### config.mk
export PLATFORM = ihp-sg13g2
export DESIGN_NAME = decode_stage_sb
export DESIGN_NICKNAME = d
export VERILOG_FILES = /design/src/rtl/pipe_pkg.sv /design/src/rtl/regfile_bypass.sv /design/src/rtl/decode_stage_sb.sv
export SDC_FILE = /design/constraint.sdc
export NUM_CORES = 1
export LEC_CHECK = 0
export ABC_AREA = 1
export BUFFER_PORTS_ARGS = -buffer_cell sg13g2_buf_4
export CAP_MARGIN = 10
export CORE_MARGIN = 22
export CORE_UTILIZATION = 39
export DETAILED_ROUTE_END_ITERATION = 16
export PLACE_DENSITY = 0.66
export SLEW_MARGIN = 20
export SYNTH_ARGS = -nofsm -noshare
export SYNTH_HDL_FRONTEND = slang
export SYNTH_SLANG_ARGS = --single-unit
### constraint.sdc
create_clock -name clk -period 1.8 [get_ports clk]
set_input_delay 0.36 -clock clk [delete_from_list [all_inputs] [get_ports clk]]
set_output_delay 0.36 -clock clk [all_outputs]
set_load 0.01 [all_outputs]
### src/rtl/pipe_pkg.sv
// Shared decode-stage definitions: default widths, immediate select codes
// and the ID/EX register bundle.
package pipe_pkg;

    localparam int DEF_DATA_W   = 16;
    localparam int DEF_INSTR_W  = 16;
    localparam int DEF_NUM_REGS = 8;
    localparam int DEF_SEL_W    = 3;
    localparam int DEF_PEND_W   = 2;

    typedef enum logic [2:0] {
        IMM_S5  = 3'd0,
        IMM_Z5  = 3'd1,
        IMM_S8  = 3'd2,
        IMM_Z8  = 3'd3,
        IMM_S11 = 3'd4
    } imm_sel_e;

    typedef struct packed {
        logic                  valid;
        logic [DEF_DATA_W-1:0] a;
        logic [DEF_DATA_W-1:0] b;
        logic [DEF_DATA_W-1:0] imm;
        logic [DEF_SEL_W-1:0]  rd;
        logic                  reg_write;
        logic [DEF_DATA_W-1:0] pc2;
        logic                  halt;
    } id_ex_t;

endpackage

### src/rtl/regfile_bypass.sv
// Two-read, one-write register file; a read of the register being written
// this cycle returns the incoming writeback data.
module regfile_bypass #(
    parameter int NUM_REGS = 8,
    parameter int DATA_W   = 16,
    parameter int SEL_W    = 3
) (
    input  logic              clk,
    input  logic              rst,
    input  logic              we,
    input  logic [SEL_W-1:0]  wsel,
    input  logic [DATA_W-1:0] wdata,
    input  logic [SEL_W-1:0]  rsel_a,
    input  logic [SEL_W-1:0]  rsel_b,
    output logic [DATA_W-1:0] rdata_a,
    output logic [DATA_W-1:0] rdata_b
);

    logic [DATA_W-1:0] regs [NUM_REGS];

    always_ff @(posedge clk) begin
        if (rst) begin
            for (int i = 0; i < NUM_REGS; i++) regs[i] <= '0;
        end else if (we) begin
            regs[wsel] <= wdata;
        end
    end

    assign rdata_a = (we && wsel == rsel_a) ? wdata : regs[rsel_a];
    assign rdata_b = (we && wsel == rsel_b) ? wdata : regs[rsel_b];

endmodule

### src/rtl/decode_stage_sb.sv
// Decode stage: register read with bypass, pending-write scoreboard for RAW
// stalls, immediate extension and the ID/EX pipeline register.
module decode_stage_sb
    import pipe_pkg::*;
#(
    parameter int DATA_W   = DEF_DATA_W,
    parameter int INSTR_W  = DEF_INSTR_W,
    parameter int NUM_REGS = DEF_NUM_REGS,
    parameter int SEL_W    = DEF_SEL_W,
    parameter int PEND_W   = DEF_PEND_W
) (
    input  logic               clk,
    input  logic               rst,
    input  logic               if_valid,
    input  logic [INSTR_W-1:0] if_instr,
    input  logic [DATA_W-1:0]  if_pc2,
    output logic               id_ready,
    input  logic [SEL_W-1:0]   dec_rd,
    input  logic               dec_reg_write,
    input  logic               dec_uses_rs,
    input  logic               dec_uses_rt,
    input  logic [2:0]         dec_imm_sel,
    input  logic               dec_halt,
    input  logic               ex_hold,
    input  logic               flush,
    input  logic               wb_en,
    input  logic [SEL_W-1:0]   wb_reg,
    input  logic [DATA_W-1:0]  wb_data,
    output logic               ex_valid,
    output logic [DATA_W-1:0]  ex_a,
    output logic [DATA_W-1:0]  ex_b,
    output logic [DATA_W-1:0]  ex_imm,
    output logic [SEL_W-1:0]   ex_rd,
    output logic               ex_reg_write,
    output logic [DATA_W-1:0]  ex_pc2,
    output logic               ex_halt,
    output logic               halted,
    output logic               err
);

    localparam logic [PEND_W-1:0] PEND_MAX = '1;
    localparam logic [PEND_W-1:0] PEND_ONE = PEND_W'(1);

    logic [SEL_W-1:0]    rs_sel, rt_sel;
    logic [DATA_W-1:0]   rdata_a, rdata_b;
    logic [DATA_W-1:0]   imm_ext;
    logic                imm_illegal;
    logic                rs_busy, rt_busy, rd_full, hazard, issue;
    logic [PEND_W-1:0]   pend [NUM_REGS];
    logic [NUM_REGS-1:0] pend_inc, pend_dec;
    id_ex_t              id_ex_d, id_ex_q;
    logic                unused_instr;

    assign rs_sel       = if_instr[8 +: SEL_W];
    assign rt_sel       = if_instr[5 +: SEL_W];
    assign unused_instr = ^if_instr[INSTR_W-1:11];

    regfile_bypass #(
        .NUM_REGS(NUM_REGS),
        .DATA_W  (DATA_W),
        .SEL_W   (SEL_W)
    ) u_regfile (
        .clk    (clk),
        .rst    (rst),
        .we     (wb_en),
        .wsel   (wb_reg),
        .wdata  (wb_data),
        .rsel_a (rs_sel),
        .rsel_b (rt_sel),
        .rdata_a(rdata_a),
        .rdata_b(rdata_b)
    );

    // A source whose only outstanding write is retiring right now is not a hazard: the bypass covers it.
    assign rs_busy  = dec_uses_rs && (pend[rs_sel] != '0)
                      && !(pend[rs_sel] == PEND_ONE && wb_en && wb_reg == rs_sel);
    assign rt_busy  = dec_uses_rt && (pend[rt_sel] != '0)
                      && !(pend[rt_sel] == PEND_ONE && wb_en && wb_reg == rt_sel);
    assign rd_full  = dec_reg_write && (pend[dec_rd] == PEND_MAX);
    assign hazard   = rs_busy || rt_busy || rd_full;
    assign id_ready = !hazard && !ex_hold && !halted;
    assign issue    = if_valid && id_ready && !flush;

    always_comb begin
        imm_ext     = '0;
        imm_illegal = 1'b0;
        case (dec_imm_sel)
            IMM_S5:  imm_ext = {{(DATA_W-5){if_instr[4]}}, if_instr[4:0]};
            IMM_Z5:  imm_ext = {{(DATA_W-5){1'b0}}, if_instr[4:0]};
            IMM_S8:  imm_ext = {{(DATA_W-8){if_instr[7]}}, if_instr[7:0]};
            IMM_Z8:  imm_ext = {{(DATA_W-8){1'b0}}, if_instr[7:0]};
            IMM_S11: imm_ext = {{(DATA_W-11){if_instr[10]}}, if_instr[10:0]};
            default: imm_illegal = 1'b1;
        endcase
    end

    always_comb begin
        pend_inc = '0;
        pend_dec = '0;
        for (int r = 0; r < NUM_REGS; r++) begin
            pend_inc[r] = issue && dec_reg_write && (dec_rd == SEL_W'(r));
            pend_dec[r] = wb_en && (wb_reg == SEL_W'(r));
        end
    end

    // An issue and a retirement on the same register cancel out.
    always_ff @(posedge clk) begin
        if (rst) begin
            for (int r = 0; r < NUM_REGS; r++) pend[r] <= '0;
        end else begin
            for (int r = 0; r < NUM_REGS; r++) begin
                if (pend_inc[r] && !pend_dec[r])
                    pend[r] <= pend[r] + PEND_ONE;
                else if (pend_dec[r] && !pend_inc[r] && pend[r] != '0)
                    pend[r] <= pend[r] - PEND_ONE;
            end
        end
    end

    always_comb begin
        id_ex_d = '0;
        if (issue) begin
            id_ex_d.valid     = 1'b1;
            id_ex_d.a         = rdata_a;
            id_ex_d.b         = rdata_b;
            id_ex_d.imm       = imm_ext;
            id_ex_d.rd        = dec_rd;
            id_ex_d.reg_write = dec_reg_write;
            id_ex_d.pc2       = if_pc2;
            id_ex_d.halt      = dec_halt;
        end
    end

    always_ff @(posedge clk) begin
        if (rst) begin
            id_ex_q <= '0;
            halted  <= 1'b0;
            err     <= 1'b0;
        end else begin
            if (!ex_hold) id_ex_q <= id_ex_d;
            halted <= halted || (issue && dec_halt);
            err    <= issue && imm_illegal;
        end
    end

    assign ex_valid     = id_ex_q.valid;
    assign ex_a         = id_ex_q.a;
    assign ex_b         = id_ex_q.b;
    assign ex_imm       = id_ex_q.imm;
    assign ex_rd        = id_ex_q.rd;
    assign ex_reg_write = id_ex_q.reg_write;
    assign ex_pc2       = id_ex_q.pc2;
    assign ex_halt      = id_ex_q.halt;

endmodule

==> results.md, run 1 <==
* Mapped Area at 22000 µm²
* Reg2reg start: pend[4][1]
* Largest net degree at the start of global routing at 9
* Sequential share of power at 0.573
* Layout Nets at 2157
* Synth unique cells at 27
* DP Wirelength at 44.2 mm
* Worst-skew pair later-pin latency at 0.31 ns
* Nature of the critical path startpoint: flop
* Commonest cells after routing, fill and taps aside: nand2_1, o21ai_1, a21oi_1, tiehi, dfrbpq_1
* Num CTS Buffers at 32
* Fin area at 27600 µm²
* Setup violators final at 0
* Worst Setup End Kind: primary output
* Post-DRT Antenna Nets at 0
* Total grt overflow at 0
* IO Count at 140
* Most Used Layer, Global Route: Metal2
* Multi-input gate area at 9770 µm²
* Yosys top cell area share at 0.470
* Grt Metal4 use at 0.000753
* H-tree levels at 2
* Area Overhead vs Synth at 25.6%
* Avg Inst Size Synth at 13.6 µm²
* Simple-gate share of the synthesized area at 0.229
* DRC viols at 0
* Routing usage on Metal3 at 0.158
* Inserted Diodes at 0
* Hold Buf Count CTS at 0
* Metal2 Usage GRT at 0.197
* CP max stage cell: dfrbpq_1
* CTS tree: built
* CTS Root Cell: buf_8
* Layout Cells excl Fill at 2090
* Pleak at 1880 nW
* Time the worst path needs with I/O delays and setup at approximately 1.7 ns
* Comb pwr share at 0.084
* Period utilisation layout at 0.922
* WS Path Type: reg2out
* Skew final at 0.0167 ns
* CP arrival at 1.30 ns
* Mux cell area share after synthesis at 0
* Hold EP: ex_pc2[2]
* Leading cell type in the layout, fill and taps excluded: nand2_1
* Placeable core area at around 56000 µm²
* Reg-to-Reg End: pend[6][0]
* Reg2reg setup slack at around 0.17 ns
* Synth area leader: dfrbpq_1
* Final Hold Fails at 0
* Die width at 281 µm
* Final core utilization at 0.497
* Cell internal pwr at between 9 and 10 mW
* Wl on Metal2 at 25.8 mm
* Largest stage delay on the critical path at 0.20 ns
* Rel. slew slack at 0.828
* WL Metal3 at 26.9 mm
* Tot Pwr at 11.5 mW
* Final WL at around 54 mm
* Via count at 12.0k
* P_sw at 2.09 mW
* Metal4 routed WL at 1.65 mm
* Sequential-to-total area share from yosys stat at 0.470
* Share of cells above drive strength 1 at 0.122
* CP Cell Sequence: inv_1, a21oi_1, o21ai_1, nor2b_2, nand2_2, nand3_1, nand2_2, nor2_2, buf_1, buf_4
* Sequential Area at 10300 µm²
* Drt first pass iters at 5
* Hold wc startpoint: if_pc2[2]
* Fill cell count at 3322
* Final Max Tran Viols at 0
* Fmax at 0.603 GHz
* Tap Cells at 0
* Dpl cells at 2056
* Max-fanout violation count at 0
* Initial core utilization at 0.396
* Sw Share at 0.182
* Clock network power share at 0.343
* RePlAce Congestion at 0.541
* Cell mode on critical path: nand2_2
* Die Y at 281 µm
* R2R cell count at 15
* Peak supply drop at 19.5 mV
* GRT Resource Usage Total at 0.0880
* Vias in the first global route at roughly 12k
* First-pass GRT wire length at 83.1 mm
* Postcts setup bufs at 0
* Clock sinks at 211
* DP Area at 26200 µm²
* CP required at ~1.4 ns
* Post-Syn Instances at about 1.6k
* CP Max Fanout at 4
* Yosys warns at 1
* DR vias/cell at 5.74
* Dominant cells by area after synthesis: dfrbpq_1, nand2_1, o21ai_1, a21oi_1, buf_1
* Die area at slightly below 80000 µm²
* Core Rows at 62
* 1st-iter DRT viols at 714
* Run status: complete, no violations
* Worst Hold Class: in2reg
* Final TNS setup at 0 ns
* Reg clk slew, reported paths at 0.03 ns
* RSZ-0062 raised after global routing: false
* Antenna violations before repair at 0
* MaxCap Viol Count at 0
* Complex-gate fraction of the synthesized area at 0.211
* Largest family of logic cells by synthesized area: simple AND/OR/NAND/NOR gates
* Seq cells post-synth at 211
* Drt wl/cell at 26.0 µm
* Longest Clk Path Bufs at 3
* PwrDens at 415 nW/µm²
* Worst Hold Path Cells at 3
* Port buffer count at approximately 130
* Worst slew pin tran at 0.432 ns
* Xor/xnor share of the synthesized area at 0.00396
## cell usage after synthesis
cell and number:
nand2_2 18, o21ai_1 229, nor3_2 1, nor2_2 11, xor2_1 5, nand4_1 10, dfrbpq_1 211, buf_8 8
xnor2_1 1, a21o_1 1, a22oi_1 13, buf_1 108, nand2_1 434, inv_4 3, nor2_1 47, a221oi_1 31
inv_2 5, nand2b_1 12, tiehi 1, nand3_1 63, buf_4 6, a21oi_1 216, and2_1 3, buf_2 8
nor2b_1 10, inv_1 126, nor3_1 34
## routing by layer
layer   vias up  share of wire
Metal1     6269              -
Metal2     5431           0.47
Metal3      297           0.49
Metal4        9          0.030
Metal5        -         0.0012
## state kept, by name (all words and copies together) (netlist names)
| signal | flops |
|---|---|
| ex_a | 16 |
| halted | 1 |
| err | 1 |
| u_regfile.regs | 128 |
| ex_reg_write | 1 |
| ex_halt | 1 |
| pend | 16 |
| ex_pc2 | 16 |
| ex_valid | 1 |
| ex_rd | 3 |
| ex_b | 16 |
| ex_imm | 11 |
## cell type report
class / instances / share of cell area
tie: 211 / 0.0554
clock buffer: 34 / 0.0519
sequential: 211 / 0.374
inverter: 134 / 0.0277
timing repair buffer: 361 / 0.137
multi-input combinational: 1139 / 0.354
## kinds of logic (layout without fill, tap and decap cells)
logic type / Yosys count / count (layout)
compound gates: 490 / 490
xor+xnor: 6 / 6
buf+inv: 264 / 529
flops: 211 / 211
other cells: 1 / 211
simple gates: 643 / 643
## through the flow
stage,setup WS (ns),hold slack [ns]
after floorplan,0.130,0.268
after global placement,-0.0511,0.279
after detailed placement,-0.114,0.286
after CTS,0.0930,0.198
after global routing,0.000297,0.194
final,0.141,0.235
## power groups by stage
stage | Combinational (mW) | Clock, mW | Sequential (mW)
2_1_floorplan | 0.560 | 0 | 6.59
3_3_place_gp | 0.927 | 0 | 6.61
3_5_place_dp | 0.941 | 0 | 6.61
4_1_cts | 0.946 | 3.97 | 6.56
5_1_grt | 1.07 | 4.14 | 6.57
6_report | 0.960 | 3.93 | 6.56
## worst max-delay path by stage
stage / startpoint / slack (ns) / endpoint
3_3_place_gp: if_instr[7] / -0.05 / pend[0][0]
4_1_cts: pend[0][0] / 0.09 / id_ready
6_report: pend[4][1] / 0.14 / id_ready
2_1_floorplan: wb_reg[0] / 0.13 / pend[6][0]
5_1_grt: pend[2][1] / 0.0003 / pend[0][0]
3_5_place_dp: if_instr[7] / -0.11 / pend[0][0]
## what timing repair did
| action | 4_1_cts | 5_1_grt |
|---|---|---|
| hold endpoints to repair | 0 | 0 |
| setup endpoints to repair | 0 | 3 |
| resized for setup | 0 | 8 |
## critical path: cells and delay by family (launching register included)
| kind | cells | cell delay (ns) |
|---|---|---|
| AOI/OAI and AO/OA | 2 | 0.14 |
| buffers and inverters | 3 | 0.25 |
| DFF | 1 | 0.20 |
| and+or+nand+nor | 5 | 0.39 |
(Power assumes the default switching activity.)
==> run 2: changes to the inputs <==
--- a/config.mk
+++ b/config.mk
@@ -12,6 +12,7 @@
 export CORE_UTILIZATION = 39
 export DETAILED_ROUTE_END_ITERATION = 16
 export PLACE_DENSITY = 0.66
+export SETUP_SLACK_MARGIN = 0.4
 export SLEW_MARGIN = 20
 export SYNTH_ARGS = -nofsm -noshare
 export SYNTH_HDL_FRONTEND = slang
==> run 2 against run 1 <==
  * Largest power group unchanged
  * Register-to-register slack gained 0.04 ns
  * Via count up 1.4%
  * Global-route usage about the same
  * Non-clock buffer count grew 35
  * Critical path depth rose by 6
  * Largest cell class is now multi-input gates
  * Maximum frequency increased by 4.2%
==> results.md, run 2 (same netlist as run 1, synthesis figures left out) <==
* Pleak at 1820 nW (-3.4%)
* Worst Hold Class: in2reg
* DRC viols at 0 (unchanged)
* Run status: complete, no violations
* CP arrival at 1.78 ns (+0.48 ns)
* Antenna violations before repair at 0 (unchanged)
* CP Max Fanout at 8 (+4)
* RePlAce Congestion at 0.553 (+2.2%)
* Area Overhead vs Synth at 33.3%
* Cell internal pwr at 9.46 mW (+1.1%)
* DP Area at 26300 µm² (+0.39%)
* IO Count at 140 (unchanged)
* Core Rows at 62 (unchanged)
* Final WL at 54.8 mm (+0.82%)
* Hold Buf Count CTS at 0 (unchanged)
* Post-DRT Antenna Nets at 0 (unchanged)
* Max-fanout violation count at 0 (unchanged)
* Largest reg by FF count: u_regfile.regs
* RSZ-0062 raised after global routing: true
* Fmax at 0.628 GHz (+4.2%)
* Final Hold Fails at 0 (unchanged)
* Sw Share at 0.185 (+0.00290)
* Period utilisation layout at 0.885 (-0.0370)
* WS Path Type: in2reg
* PwrDens at 396 nW/µm² (-4.5%)
* CP required at 1.99 ns (+0.55 ns)
* Clock sinks at 211 (unchanged)
* Clock network power share at 0.338 (-0.005)
* Comb pwr share at 0.096 (+0.012)
* Drt wl/cell at 25.8 µm (-0.84%)
* Initial core utilization at 0.396 (unchanged)
* DR vias/cell at 5.73 (-0.26%)
* Reg clk slew, reported paths at 0.03 ns (about the same)
* P_sw at 2.15 mW (+3.0%)
* Die area at 79200 µm² (unchanged)
* Time the worst path needs with I/O delays and setup at 1.59 ns (-0.0666 ns)
* Worst hold slack at 0.224 ns (-0.0109 ns)
* Longest Clk Path Bufs at 3 (unchanged)
* Final Max Tran Viols at 0 (unchanged)
* Final core utilization at 0.528 (+0.0307)
* 1st-iter DRT viols at 542 (-24%)
* MaxCap Viol Count at 0 (unchanged)
* Inserted Diodes at 0 (unchanged)
* Layout Nets at 2192 (+1.6%)
* Multi-input gate area at 10400 µm² (+6.4%)
* Nature of the critical path startpoint: primary input
* Worst slew pin tran at 0.395 ns (-0.0370 ns)
* Num CTS Buffers at 32 (unchanged)
* Tap Cells at 0 (unchanged)
* Worst-skew pair later-pin latency at 0.31 ns (about the same)
* Fill cell count at 3210 (-3.4%)
* Port buffer count at 134 (unchanged)
* Vias in the first global route at 12.3k (+0.16%)
* DP Wirelength at 43.3 mm (-2.0%)
* CTS Root Cell: buf_8
* Placeable core area at 55600 µm² (unchanged)
* Fin area at 29300 µm² (+6.2%)
* Max reg flops at 128 (unchanged)
* Drt first pass iters at 5 (unchanged)
* Skew final at 0.0135 ns (-0.00322 ns)
* Largest net degree at the start of global routing at 9 (unchanged)
* Die width at 281 µm (unchanged)
* Rel. slew slack at 0.842 (+0.0147)
* H-tree levels at 2 (unchanged)
* Worst Setup End Kind: flop
* Setup violators final at 0 (unchanged)
* Total grt overflow at 0 (unchanged)
* Peak supply drop at 17.6 mV (-9.8%)
* Sequential share of power at 0.565 (-0.008)
* Die Y at 281 µm (unchanged)
* Share of cells above drive strength 1 at 0.216 (+0.0935)
* Sequential Area at 10400 µm² (+0.25%)
* Leading cell type in the layout, fill and taps excluded: nand2_1
* GRT Resource Usage Total at 0.0879 (about the same)
* CTS tree: built
* Via count at 12.2k (+1.4%)
* Commonest cells after routing, fill and taps aside: nand2_1, o21ai_1, tiehi, dfrbpq_1, buf_1
* First-pass GRT wire length at 83.2 mm (+0.17%)
[run 2: repair_timing]
action / in CTS / in global routing
resized for setup: 138 / 78
endpoints found under the setup margin: 76 / 85
pin swaps: 40 / 36
setup buffers: 31 / 14
[run 2: metal layers]
layer	wire length, µm	up-vias	global-route usage
Metal5	14	-	0
Metal3	27200	335	0.160
Metal2	25700	5500	0.194
Metal4	1810	6	0.000484
Metal1	-	6334	-
[run 2: path summary, 6_finish.rpt]
path | slack, ns | end | start | cells after the start
hold / removal | 0.22 | ex_pc2[5] | if_pc2[5] | 3
setup / recovery | 0.21 | pend[5][1] | if_instr[10] | 16
setup reg to reg | 0.21 | pend[5][1] | pend[0][0] | 14
hold reg to reg | 0.29 | u_regfile.regs[2][11] | u_regfile.regs[2][11] | 2
[run 2: worst max-delay path, cell delays in order]
cell	delay (ns)
buf_8	0.06
buf_8	0.08
buf_1	0.07
nor2_1	0.06
nor3_1	0.05
nor3_1	0.09
nand2_1	0.06
nand3_1	0.06
nand2_2	0.08
buf_1	0.09
nor3_2	0.15
buf_8	0.13
nand4_1	0.14
nand3_1	0.12
nand4_1	0.11
nand2_1	0.07
[run 2: power by group through the flow]
stage               Combinational [mW]  Clock [mW]  Sequential [mW]
detailed placement               0.945           0             6.61
global placement                 0.931           0             6.61
finish                            1.12        3.93             6.57
global route                      1.23        4.13             6.57
floorplan                        0.593           0             6.59
CTS                               1.03        3.96             6.57
[run 2: metrics by stage]
stage               power [mW]  setup WS (ns)  cells  setup TNS (ns)
finish                    11.6          0.208   2125               0
global route              11.9         0.0821   2125               0
CTS                       11.5          0.193   2111               0
detailed placement        7.56        -0.0966   2046           -1.06
global placement          7.54        -0.0620   2046          -0.465
floorplan                 7.19          0.136   1825               0
[run 2: layout make-up]
| type | instances | share of cell area |
|---|---|---|
| Sequential cell | 211 | 0.353 |
| Timing Repair Buffer | 396 | 0.163 |
| Tie cell | 211 | 0.0522 |
| Clock buffer | 34 | 0.0489 |
| Multi-Input combinational cell | 1139 | 0.355 |
| Inverter | 134 | 0.0278 |
==> run 3: changes to the inputs <==
--- a/config.mk
+++ b/config.mk
@@ -8,10 +8,10 @@
 export ABC_AREA = 1
 export BUFFER_PORTS_ARGS = -buffer_cell sg13g2_buf_4
 export CAP_MARGIN = 10
-export CORE_MARGIN = 22
-export CORE_UTILIZATION = 39
+export CORE_MARGIN = 20
+export CORE_UTILIZATION = 59
 export DETAILED_ROUTE_END_ITERATION = 16
-export PLACE_DENSITY = 0.66
+export PLACE_DENSITY = 0.9
 export SETUP_SLACK_MARGIN = 0.4
 export SLEW_MARGIN = 20
 export SYNTH_ARGS = -nofsm -noshare
==> run 3 against run 2 <==
  * Hold slack improved by 0.0067 ns
  * Cell count decreased by 0.52%
  * Wire length increased by 12%
  * Critical path type unchanged
==> results.md, run 3 (same netlist as run 1, synthesis figures left out) <==
* Run status: complete, no violations
* WP buf/inv at 4 (-1)
* Max reg flops at 128 (unchanged)
* Port buffer count at 134 (unchanged)
* Pre-CTS setup slack at -0.132 ns (-0.0352 ns)
* Largest net degree at the start of global routing at 9 (unchanged)
* IO Count at 140 (unchanged)
* Final Max Tran Viols at 0 (unchanged)
* Worst slew pin tran at 0.462 ns (+0.0664 ns)
* Commonest cells after routing, fill and taps aside: nand2_1, o21ai_1, tiehi, dfrbpq_1, buf_1
* Grt Metal4 use at 0.0105 (+0.0100)
* Sequential Area at 10400 µm² (unchanged)
* Area Overhead vs Synth at 31.1%
* Total grt overflow at 0 (unchanged)
* Die Y at 233 µm (-17%)
* H-tree levels at 2 (unchanged)
* WS Path Type: in2reg
* CP Max Fanout at 7 (-1)
* Drt wl/cell at 29.0 µm (+12%)
* Worst Setup End Kind: flop
* PwrDens at 403 nW/µm² (+1.8%)
* Inserted Diodes at 0 (unchanged)
* Tap Cells at 0 (unchanged)
* DP Wirelength at 43.3 mm (about the same)
* Max-fanout violation count at 0 (unchanged)
* Fmax at 0.598 GHz (-4.7%)
* Vias in the first global route at 12.8k (+4.4%)
* Hold Buf Count CTS at 0 (unchanged)
* Initial core utilization at 0.605 (+0.209)
* Worst Hold Path Cells at 3 (unchanged)
* DR vias/cell at 6.42 (+12%)
* Dpl cells at 2030 (-0.78%)
* Rel. slew slack at 0.816 (-0.0265)
* Core Rows at 50 (-19%)
* Crit path depth at 19 (+3)
* Worst setup path startpoint: if_instr[8]
* Routing usage on Metal3 at 0.223 (+0.0624)
* CP max stage cell: nand3_1
* Time the worst path needs with I/O delays and setup at 1.67 ns (+0.0788 ns)
* R2R cell count at 19 (+5)
* Largest stage delay on the critical path at 0.14 ns (about the same)
* 1st-iter DRT viols at 1512 (+180%)
* Final core utilization at 0.793 (+0.265)
* DRC viols at 0 (unchanged)
* Peak supply drop at 17.9 mV (+1.7%)
* Final WL at 61.3 mm (+12%)
* Reg2reg start: pend[5][1]
* Setup violators final at 0 (unchanged)
* CP required at 1.99 ns (about the same)
* Final Hold Fails at 0 (unchanged)
* Placeable core area at 36400 µm² (-35%)
* CTS tree: built
* Clock sinks at 211 (unchanged)
* Largest reg by FF count: u_regfile.regs
* Die area at 54300 µm² (-31%)
* Leading cell type in the layout, fill and taps excluded: nand2_1
* GRT Resource Usage Total at 0.144 (+0.0565)
* Multi-input gate area at 10300 µm² (-0.77%)
* Layout Nets at 2181 (-0.50%)
* First-pass GRT wire length at 92.5 mm (+11%)
* Reg clk slew, reported paths at 0.03 ns (about the same)
* PnR worst setup slack at 0.129 ns (-0.0788 ns)
* CP Cell Sequence: buf_4, inv_4, nand2_1, nand2_2, nor2_2, nand2_2, nand2_1, nand2_1, nand3_1, nand2_2, buf_2, nor3_2, buf_2, nand2_2, nor2_2, nand3_1, nor3_1, nor2b_1, nand2_1
* Post-DRT Antenna Nets at 0 (unchanged)
* Period utilisation layout at 0.928 (+0.0438)
* Layout Cells excl Fill at 2114 (-0.52%)
* CP arrival at 1.86 ns (+0.08 ns)
* Die width at 233 µm (-17%)
* Longest Clk Path Bufs at 3 (unchanged)
* Pleak at 712 nW (-61%)
* Drt first pass iters at 7 (+2)
* Share of cells above drive strength 1 at 0.204 (-0.0117)
* Antenna violations before repair at 0 (unchanged)
* Via count at 13.6k (+11%)
* RSZ-0062 raised after global routing: true
* RePlAce Congestion at 0.580 (+5.0%)
* Hold wc startpoint: if_pc2[13]
* Fill cell count at 1348 (-58%)
* Skew final at 0.0107 ns (-0.00276 ns)
* MaxCap Viol Count at 0 (unchanged)
* Tot Pwr at 11.6 mW (+0.13%)
* Metal2 Usage GRT at 0.361 (+0.167)
* Nature of the critical path startpoint: primary input
* Worst Hold Class: in2reg
* Worst-skew pair later-pin latency at 0.31 ns (about the same)
* Most Used Layer, Global Route: Metal2
* Num CTS Buffers at 32 (unchanged)
* CTS Root Cell: buf_8
* Delay-heaviest family, CP: simple AND/OR/NAND/NOR gates
==> run 3: where the power goes <==
group / switching [mW] / internal [mW] / total (mW)
Clock: 1.42 / 2.53 / 3.95
Sequential: 0.0634 / 6.50 / 6.57
Combinational: 0.723 / 0.393 / 1.12
Total: 2.20 / 9.43 / 11.6
==> run 3: per-layer routing <==
layer,wire length [µm],vias up
Metal2,28100,6233
Metal5,131,-
Metal1,-,6319
Metal4,6050,17
Metal3,27000,1005
==> run 3: worst paths after layout <==
kind / endpoint / slack (ns)
min: ex_pc2[13] / 0.23
max reg2reg: pend[7][0] / 0.13
max: pend[1][1] / 0.13
min reg2reg: u_regfile.regs[2][11] / 0.29
==> run 3: timing repair <==
item	in CTS	in global routing
setup buffers	35	15
pin swaps	31	21
gates cloned	0	0
gates resized for setup	118	63
endpoints found under the setup margin	81	84
==> run 3: area by class of cell <==
| cell class | instances | share of cell area |
|---|---|---|
| Sequential cell | 211 | 0.359 |
| Multi-Input combinational cell | 1139 | 0.358 |
| Timing Repair Buffer | 385 | 0.152 |
| Tie cell | 211 | 0.0531 |
| Inverter | 134 | 0.0277 |
| Clock buffer | 34 | 0.0497 |
==> run 3: tightest hold or removal path: stages <==
cell	delay [ns]
buf_4	0.06
nand2_2	0.04
a21oi_2	0.04
==> run 3: stage by stage <==
| step | setup TNS [ns] | instance area, µm² | hold slack, ns |
|---|---|---|---|
| global route | 0 | 28800 | 0.204 |
| floorplan | 0 | 23900 | 0.268 |
| CTS | 0 | 28400 | 0.213 |
| global placement | -0.176 | 26100 | 0.280 |
| detailed placement | -1.73 | 26100 | 0.287 |
| finish | 0 | 28800 | 0.231 |
